<file path="config.mk">
export PLATFORM = asap7
export DESIGN_NAME = sifive_scope_tl_a_echo_capture_flat
export DESIGN_NICKNAME = d
export VERILOG_FILES = /design/src/rtl/sifive_scope_tl_a_echo_capture_if.sv /design/src/rtl/sifive_scope_tl_a_echo_capture.sv /design/src/flat_wrapper.sv
export SDC_FILE = /design/constraint.sdc
export NUM_CORES = 1
export LEC_CHECK = 0
export BUFFER_PORTS_ARGS = -buffer_cell BUFx2_ASAP7_75t_R
export CAP_MARGIN = 20
export CORE_MARGIN = 0.5
export CORE_UTILIZATION = 32
export CORNER = BC
export DETAILED_ROUTE_END_ITERATION = 10
export HOLD_SLACK_MARGIN = 2.0
export SETUP_SLACK_MARGIN = 20.0
export SYNTH_ARGS = -nofsm -noshare
export SYNTH_HDL_FRONTEND = slang
export SYNTH_SLANG_ARGS = --single-unit
</file>
<file path="constraint.sdc">
# times in ps, capacitances in fF
create_clock -name clock -period 790 [get_ports clock]
set_input_delay 39.5 -clock clock [delete_from_list [all_inputs] [get_ports clock]]
set_output_delay 39.5 -clock clock [all_outputs]
set_load 1 [all_outputs]
</file>
<file path="src/rtl/sifive_scope_tl_a_echo_capture_if.sv">
// Bundles the snooped TileLink A-channel handshakes and the trace record stream.
// The capture block drives the record side through the master modport.
interface sifive_scope_tl_a_echo_capture_if #(
    parameter int unsigned CHANNELS = 2,
    parameter int unsigned ECHO_W   = 3,
    parameter int unsigned TS_W     = 16
);
    logic [CHANNELS-1:0]        mon_valid;
    logic [CHANNELS-1:0]        mon_ready;
    logic [CHANNELS*ECHO_W-1:0] mon_echo;
    logic                       out_valid;
    logic                       out_ready;
    logic [TS_W-1:0]            out_ts;
    logic [CHANNELS-1:0]        out_mask;
    logic [CHANNELS*ECHO_W-1:0] out_echo;

    modport master (
        input  mon_valid, mon_ready, mon_echo, out_ready,
        output out_valid, out_ts, out_mask, out_echo
    );

    modport slave (
        output mon_valid, mon_ready, mon_echo, out_ready,
        input  out_valid, out_ts, out_mask, out_echo
    );
endinterface

</file>
<file path="src/rtl/sifive_scope_tl_a_echo_capture.sv">
// Timestamps qualifying A-channel beats and queues one shared record per cycle
// in a FIFO drained by a trace sink; never back-pressures the monitored bus.
module sifive_scope_tl_a_echo_capture #(
    parameter int unsigned CHANNELS = 2,
    parameter int unsigned ECHO_W   = 3,
    parameter int unsigned DEPTH    = 16,
    parameter int unsigned TS_W     = 16
) (
    input  logic                         clock,
    input  logic                         reset,
    input  logic                         enable,
    input  logic                         mode,
    input  logic                         clear,
    sifive_scope_tl_a_echo_capture_if.master tl,
    output logic [$clog2(DEPTH+1)-1:0]   count,
    output logic [7:0]                   drops,
    output logic                         overflow
);
    localparam int unsigned PtrW = $clog2(DEPTH);
    localparam int unsigned CntW = $clog2(DEPTH + 1);
    localparam int unsigned EchW = CHANNELS * ECHO_W;
    localparam int unsigned RecW = TS_W + CHANNELS + EchW;

    logic [RecW-1:0]     mem_q [DEPTH];
    logic [PtrW-1:0]     wptr_q, rptr_q;
    logic [CntW-1:0]     count_q;
    logic [7:0]          drops_q;
    logic                overflow_q;
    logic [TS_W-1:0]     ts_q;
    logic [CHANNELS-1:0] seen_q;
    logic [EchW-1:0]     last_q;

    logic [CHANNELS-1:0] fire, qual;
    logic [EchW-1:0]     rec_echo;
    logic                push_req, push_acc, pop;
    logic [RecW-1:0]     head;

    always_comb begin
        fire     = tl.mon_valid & tl.mon_ready;
        qual     = '0;
        rec_echo = '0;
        for (int i = 0; i < CHANNELS; i++) begin
            if (fire[i] && (!mode || !seen_q[i] ||
                            tl.mon_echo[i*ECHO_W +: ECHO_W] != last_q[i*ECHO_W +: ECHO_W])) begin
                qual[i]                     = 1'b1;
                rec_echo[i*ECHO_W +: ECHO_W] = tl.mon_echo[i*ECHO_W +: ECHO_W];
            end
        end
    end

    // Clear overrides every other action in its cycle.
    assign pop      = (count_q != '0) & tl.out_ready & ~clear;
    assign push_req = enable & (|qual) & ~clear;
    assign push_acc = push_req & ((count_q < CntW'(DEPTH)) | pop);

    always_ff @(posedge clock) begin
        if (push_acc) begin
            mem_q[wptr_q] <= {ts_q, qual, rec_echo};
        end
    end

    always_ff @(posedge clock) begin
        if (reset) begin
            wptr_q     <= '0;
            rptr_q     <= '0;
            count_q    <= '0;
            drops_q    <= '0;
            overflow_q <= 1'b0;
            ts_q       <= '0;
            seen_q     <= '0;
            last_q     <= '0;
        end else begin
            if (enable) begin
                ts_q <= ts_q + 1'b1;
            end
            if (clear) begin
                wptr_q     <= '0;
                rptr_q     <= '0;
                count_q    <= '0;
                drops_q    <= '0;
                overflow_q <= 1'b0;
                seen_q     <= '0;
                last_q     <= '0;
            end else begin
                if (pop) begin
                    rptr_q <= rptr_q + 1'b1;
                end
                if (push_acc) begin
                    wptr_q <= wptr_q + 1'b1;
                end else if (push_req) begin
                    overflow_q <= 1'b1;
                    if (drops_q != 8'hff) begin
                        drops_q <= drops_q + 8'd1;
                    end
                end
                case ({push_acc, pop})
                    2'b10:   count_q <= count_q + 1'b1;
                    2'b01:   count_q <= count_q - 1'b1;
                    default: count_q <= count_q;
                endcase
                // History tracks every fired beat, qualified or not.
                if (enable) begin
                    for (int i = 0; i < CHANNELS; i++) begin
                        if (fire[i]) begin
                            seen_q[i]                  <= 1'b1;
                            last_q[i*ECHO_W +: ECHO_W] <= tl.mon_echo[i*ECHO_W +: ECHO_W];
                        end
                    end
                end
            end
        end
    end

    // Head fields read as zero whenever the FIFO is empty.
    assign tl.out_valid = (count_q != '0);
    assign head         = tl.out_valid ? mem_q[rptr_q] : '0;
    assign {tl.out_ts, tl.out_mask, tl.out_echo} = head;

    assign count    = count_q;
    assign drops    = drops_q;
    assign overflow = overflow_q;
endmodule

</file>
<file path="src/flat_wrapper.sv">
// flat-port wrapper written by rule: the top's interface ports become plain ports
module sifive_scope_tl_a_echo_capture_flat 
#(
    parameter int unsigned CHANNELS = 2,
    parameter int unsigned ECHO_W   = 3,
    parameter int unsigned DEPTH    = 16,
    parameter int unsigned TS_W     = 16
)
  (clock, reset, enable, mode, clear, count, drops, overflow, tl_mon_valid, tl_mon_ready, tl_mon_echo, tl_out_ready, tl_out_valid, tl_out_ts, tl_out_mask, tl_out_echo);
  sifive_scope_tl_a_echo_capture_if #(.CHANNELS(CHANNELS), .ECHO_W(ECHO_W), .TS_W(TS_W)) tl_i ();
  input  logic clock;
  input  logic reset;
  input  logic enable;
  input  logic mode;
  input  logic clear;
  output logic [$clog2(DEPTH+1)-1:0] count;
  output logic [7:0] drops;
  output logic overflow;
  input wire logic [$bits(tl_i.mon_valid)-1:0] tl_mon_valid;
  input wire logic [$bits(tl_i.mon_ready)-1:0] tl_mon_ready;
  input wire logic [$bits(tl_i.mon_echo)-1:0] tl_mon_echo;
  input wire logic [$bits(tl_i.out_ready)-1:0] tl_out_ready;
  output wire logic [$bits(tl_i.out_valid)-1:0] tl_out_valid;
  output wire logic [$bits(tl_i.out_ts)-1:0] tl_out_ts;
  output wire logic [$bits(tl_i.out_mask)-1:0] tl_out_mask;
  output wire logic [$bits(tl_i.out_echo)-1:0] tl_out_echo;
  assign tl_i.mon_valid = tl_mon_valid;
  assign tl_i.mon_ready = tl_mon_ready;
  assign tl_i.mon_echo = tl_mon_echo;
  assign tl_i.out_ready = tl_out_ready;
  assign tl_out_valid = tl_i.out_valid;
  assign tl_out_ts = tl_i.out_ts;
  assign tl_out_mask = tl_i.out_mask;
  assign tl_out_echo = tl_i.out_echo;
  sifive_scope_tl_a_echo_capture #(.CHANNELS(CHANNELS), .ECHO_W(ECHO_W), .DEPTH(DEPTH), .TS_W(TS_W)) u_core (.clock(clock), .reset(reset), .enable(enable), .mode(mode), .clear(clear), .tl(tl_i), .count(count), .drops(drops), .overflow(overflow));
endmodule
</file>
==> impl_metrics.py, run 1 <==
metrics = {
    "status": {
        "outcome": "finished, final reports clean",
    },
    "synthesis": {
        "synthTopCellsByCount": "DFFHQNx1, NAND2x1, AND2x2, INVx1, OA211x2",
        "synthTopCellsByArea": "DFFHQNx1, NAND2x1, AND2x2",
        "synthArstFlopShare_pct": 0,
        "yosysWarnings": 1,
        "avgSynthCellArea_um2": 0.127,
        "synthFlopType": "DFFHQNx1",
        "synth_top_area_share_pct": 41.5,
        "yosysSeqAreaShare_pct": 41.5,
        "synth_nets": 2425,
        "synthMostInstantiatedCell": "DFFHQNx1",
        "synthDistinctLibCells": 35,
        "synthesis.area_um2": 305,
        "synth_seq_cells": 434,
        "synthCells": 2407,
        "synth_area_leader_cell": "DFFHQNx1",
    },
    "sta": {
        "rsz0062_at_grt": "false",
        "setup_viol": 0,
        "layout_min_cycle_time_ps": 467,
        "max-slew-margin-rel_pct": 2.01,
        "finalCritPeriodShare_pct": 59.1,
        "finalMaxSlewViolations": 0,
        "skew_ps": 9.50,
        "hold_violations": 0,
        "max_freq_mhz": 2140,
        "tightest_slew_ps": 314,
        "setup_tns_ps": 0,
    },
    "global_routing": {
        "grt_pass1_vias": 18200,
        "overflow": 0,
        "use_m4_pct": 1.18,
        "grt_busiest_layer": "M2",
        "grt_util_all_layers_pct": 8.16,
        "grt_use_m3_pct": 17.9,
        "grtUsagem2_pct": 19.1,
        "grt_pass1_wl_um": 10400,
        "grt_max_degree": 119,
    },
    "cts": {
        "cts_made_buffers": 23,
        "clk_latency_ps": 75,
        "cts-root-buf": "BUFx8",
        "htree_levels": 1,
        "cts_tree": "done",
        "path_clk_slew_ps": 14,
        "numClockSinks": 434,
        "clockBufferDepth": 3,
    },
    "setup_path": {
        "cp_max_fo": 116,
        "start_kind": "flip-flop",
        "path_class": "flip-flop to output pin",
        "crit_path_end_kind": "output pin",
        "critPathArrivalTime_ps": 427,
        "r2r_start": "u_core.last_q[2]",
        "r2r_slack_ps": 401,
        "reg2reg_to": "u_core.mem_q[14][15]",
        "critPathRequiredTime_ps": 751,
        "r2r_cells": 7,
    },
    "detailed_routing": {
        "ant_nets": 0,
        "vias": 20300,
        "drt_iter0_markers": 428,
        "wire_per_inst_um": 2.67,
        "vias_per_cell": 7.75,
        "remaining_drc_errors": 0,
        "wl_um": 6990,
        "first_pass_iters": 5,
    },
    "place": {
        "io_buffers": 54,
        "dp_hpwl_um": 3950,
        "place_congestion": 0.524,
        "placed_cells": 2552,
    },
    "final_layout": {
        "antenna_cells": 0,
        "finalNetCount": 2331,
        "final_cells": 2615,
        "area_delta_synth_final_pct": 3.25,
        "drive_gt1_share_pct": 33.5,
    },
    "die": {
        "dieArea_um2": 1020,
        "core-area_um2": 947,
        "rows": 114,
        "die_w_um": 31.9,
        "start_util_pct": 32.2,
        "ioPinCount": 55,
        "die_h_um": 31.9,
    },
    "job": {
        "drv_cap": 0,
    },
    "power": {
        "p_leak_nw": 230,
        "cellPowerDensity_nw_per_um2": 5360,
        "ir_drop_mv": 1.82,
    },
    "hold_path": {
        "holdPathStages": 4,
        "worstHoldPathType": "input pin to flip-flop",
        "hp-start": "clear",
        "whs_endpoint": "u_core.drops[7]",
    },
}
==> layer usage <==
layer / wire length (µm) / vias up
M7: 0 / -
M2: 2750 / 11500
M4: 528 / 85
M1: - / 7727
M3: 3590 / 949
M6: 0 / 0
M5: 120 / 0
==> timing repair <==
action                    4_1_cts  5_1_grt
hold endpoints to repair       11        0
setup buffers                   0        0
gates resized for setup         0        0
hold buffers                   15        0
==> flip-flops by register name, indices dropped and copies added (netlist names), named ones only <==
signal	count
u_core.count	5
u_core.drops	8
u_core.last_q	6
u_core.mem_q	384
u_core.overflow	1
u_core.rptr_q	4
u_core.seen_q	2
u_core.ts_q	16
u_core.wptr_q	4
==> cell families after synthesis <==
logic type,after synthesis,synth area share (%)
xor gates and xnor gates,18,0.976
AOI/OAI and AO/OA,665,23.8
DFF,434,41.5
and+or+nand+nor,853,25.0
buffers and inverters,435,8.59
adders and majority gates,2,0.134
==> power by group <==
group	switching [mW]	internal, mW
registers	0.0254	0.874
logic	0.0624	0.100
clock network	0.294	0.331
==> through the flow <==
step | area (µm²) | total power [mW] | setup WS, ps | hold slack (ps) | util [%]
floorplan | 305 | 1.07 | 465 | 34.1 | -
global placement | 302 | 1.09 | 373 | 35.2 | 31.9
detailed placement | 302 | 1.09 | 367 | 35.9 | 31.9
CTS | 313 | 1.69 | 286 | 5.89 | 33.0
global route | 315 | 1.72 | 330 | 9.00 | 33.2
finish | 315 | 1.69 | 323 | 11.9 | 33.2
==> layout make-up <==
type | count | area (µm²)
clock buffer | 39 | 9.46
multi-input combinational | 1538 | 152
inverter | 227 | 9.94
timing repair buffer | 89 | 8.12
fill | 4255 | 633
sequential | 434 | 127
clock inverter | 2 | 0.175
tap | 286 | 8.34
==> how the worst max path moves through the flow <==
stage / endpoint / cells after the start
after floorplan: u_core.count[3] / 15
after global placement: tl_out_ts[15] / 6
after detailed placement: tl_out_ts[15] / 6
after CTS: tl_out_ts[15] / 6
after global routing: tl_out_ts[15] / 6
final: tl_out_ts[15] / 6
==> critical path, cell delays in order (launching register included) <==
cell and delay (ps):
DFFHQNx3 78, BUFx6f 34, OA211x2 67, OR3x1 21, OA211x2 26, OA21x2 20, BUFx2 16
==> cell usage in the layout (no fill, tap or decap), types with 2 or more instances in the layout <==
cell      synthesis  layout
XNOR2x2           7       7
BUFx8             0       3
INVx1           227     226
NAND3x1           2       2
NAND2x1         310     310
AND3x1           70      70
BUFx6f            6       7
OAI21x1           7       7
OA211x2         200     200
AND5x2            4       4
AO21x2            8       8
OR5x1             7       7
XNOR2x1           6       6
BUFx12f           1       2
NOR2x1           49      49
OA21x2          133     133
OR3x1            98      98
BUFx2           179      72
BUFx4f            5       8
FAx1              2       2
AND5x1            4       4
BUFx12            0       4
DFFHQNx1        434     432
OR4x1            16      16
OR2x2            12      12
BUFx16f           0      22
AO21x1          114     114
BUFx3            17       8
AND2x2          276     276
AOI21x1         198     198
XOR2x2            5       5
AND4x1            4       4
No activity file was read; power rests on OpenSTA's default activity.
==> run 2: changes to the inputs <==
- clock period: 790 -> 460 ps (I/O delays scaled with it)
==> impl_metrics.py, run 2 (synthesis gave the netlist of run 1 again) <==
metrics = {
    "setup_path": {
        "r2r_cells": 7,
        "crit_cells": 6,
        "slowest_delay_ps": 82,
        "reg2reg_to": "u_core.mem_q[7][16]",
        "crit_chain": "BUFx6f, OA211x2, OR3x1, AND3x1, OA21x2, BUFx2",
        "slowest_stage": "DFFHQNx3",
        "start_kind": "flip-flop",
        "path_class": "flip-flop to output pin",
        "crit_buf_inv": 2,
        "cp_max_fo": 79,
        "r2r_slack_ps": 111,
        "critPathArrivalTime_ps": 361,
        "critPathRequiredTime_ps": 437,
        "r2r_start": "u_core.last_q[1]",
        "cpLargestDelayFamily": "flip-flops",
        "crit_path_end_kind": "output pin",
    },
    "final_layout": {
        "regMostFlops": "u_core.mem_q",
        "mostFrequentLayoutCells": "DFFHQNx1, NAND2x1, AND2x2",
        "antenna_cells": 0,
        "area_delta_synth_final_pct": 4.31,
        "seq_area_um2": 127,
        "finalNetCount": 2363,
        "postLayoutCoreUtil_pct": 33.6,
        "multiInputGateArea_um2": 152,
        "drive_gt1_share_pct": 34.5,
        "largest_reg_flops": 384,
        "final_cells": 2648,
        "nFillCells": 4208,
        "final_common_cell": "DFFHQNx1",
    },
    "hold_path": {
        "hp-start": "reset",
        "holdPathStages": 5,
        "worstHoldPathType": "input pin to flip-flop",
        "whs_endpoint": "u_core.ts_q[9]",
    },
    "cts": {
        "htree_levels": 1,
        "post_cts_resized": 0,
        "postCtsSetupBuffers": 0,
        "hold_buffers": 32,
        "cts_tree": "done",
        "path_clk_slew_ps": 15,
        "cts_made_buffers": 23,
        "clockBufferDepth": 3,
        "numClockSinks": 434,
        "clk_latency_ps": 75,
        "cts-root-buf": "BUFx8",
    },
    "die": {
        "rows": 114,
        "die_w_um": 31.9,
        "die_h_um": 31.9,
        "start_util_pct": 32.2,
        "ioPinCount": 55,
        "dieArea_um2": 1020,
        "core-area_um2": 947,
    },
    "global_routing": {
        "grt_max_degree": 97,
        "overflow": 0,
        "grt_util_all_layers_pct": 8.16,
        "grt_pass1_wl_um": 10400,
        "grt_pass1_vias": 18200,
    },
    "power": {
        "ir_drop_mv": 4.24,
        "cellPowerDensity_nw_per_um2": 9490,
        "swShare_pct": 22.5,
        "netSwitchingPower_mw": 0.679,
        "p_leak_nw": 232,
        "fin_total_pwr_mw": 3.02,
        "p_clk_share_pct": 39.5,
        "seq_power_share_pct": 51.0,
        "combPwrFrac_pct": 9.6,
        "p_int_mw": 2.34,
    },
    "place": {
        "io_buffers": 54,
        "pre_cts_slack_ps": 123,
        "place_congestion": 0.551,
        "placed_cells": 2574,
        "dp_hpwl_um": 4170,
    },
    "sta": {
        "skew_ps": 8.95,
        "hold_violations": 0,
        "setup_tns_ps": 0,
        "finalCritPeriodShare_pct": 83.5,
        "tightest_slew_ps": 205,
        "max-slew-margin-rel_pct": 36.1,
        "layout_min_cycle_time_ps": 384,
        "rsz0062_at_grt": "false",
        "max_freq_mhz": 2600,
        "finalMaxSlewViolations": 0,
        "setup_viol": 0,
        "setup_slack_ps": 76.0,
    },
    "detailed_routing": {
        "drt_iter0_markers": 428,
        "first_pass_iters": 4,
        "remaining_drc_errors": 0,
        "wl_m2_um": 2910,
        "ant_nets": 0,
        "vias": 20600,
        "wl_m4_um": 572,
        "wire_per_inst_um": 2.65,
        "wl_um": 7010,
        "vias_per_cell": 7.76,
        "m3_length_um": 3440,
    },
    "status": {
        "outcome": "finished, final reports clean",
    },
    "job": {
        "drv_cap": 0,
    },
}
==> run 2: cell count changes in the layout (fill, tap and decap cells not counted), moves of 2 or more <==
cell,delta
BUFx16f,-2
BUFx24,+3
BUFx12f,-2
BUFx3,+20
BUFx2,+15
BUFx12,+2
BUFx4f,-4
==> run 2: routing by layer <==
| layer | track usage (%) | vias up | part of all wire [%] |
|---|---|---|---|
| M3 | 16.9 | 1046 | 49 |
| M7 | 0 | - | 0 |
| M2 | 20.5 | 11600 | 42 |
| M1 | - | 7794 | - |
| M4 | 1.30 | 88 | 8.2 |
| M5 | 0.779 | 0 | 1.2 |
| M6 | 0 | 0 | 0 |
==> run 2: cell type report <==
| cell class | instances | area share [%] |
|---|---|---|
| multi-input cells | 1538 | 47.8 |
| flip-flops and latches | 434 | 39.8 |
| clock inverters | 4 | 0.193 |
| clock buffers | 38 | 3.34 |
| repair buffers | 121 | 3.06 |
| inverters | 227 | 3.13 |
| well taps | 286 | 2.62 |
==> run 2: power by group through the flow <==
stage / logic [mW] / registers, mW / clock network (mW)
after global placement: 0.280 / 1.59 / 0
after detailed placement: 0.283 / 1.59 / 0
final: 0.288 / 1.54 / 1.19
after floorplan: 0.251 / 1.59 / 0
after global routing: 0.301 / 1.54 / 1.24
after CTS: 0.289 / 1.54 / 1.20
==> run 2: worst max path at each step <==
stage | start | end | slack (ps)
global route | flip-flop | tl_out_echo[2] | 74
finish | flip-flop | tl_out_echo[2] | 76
global placement | u_core.last_q[2] | u_core.count[3] | 127
detailed placement | u_core.last_q[1] | u_core.mem_q[8][18] | 123
floorplan | u_core.last_q[2] | u_core.count[3] | 135
CTS | flip-flop | tl_out_ts[14] | 85
==> run 2: worst min-delay path, cell delays in order <==
cell	delay [ps]
BUFx2	10
BUFx2	11
BUFx2	16
BUFx2	20
NOR2x1	10
==> run 2: stage by stage <==
| step | instance area (µm²) | hold slack [ps] |
|---|---|---|
| after floorplan | 305 | 19.3 |
| after global placement | 304 | 35.9 |
| after detailed placement | 304 | 35.7 |
| after CTS | 318 | 5.11 |
| after global routing | 318 | 5.36 |
| final | 318 | 8.78 |
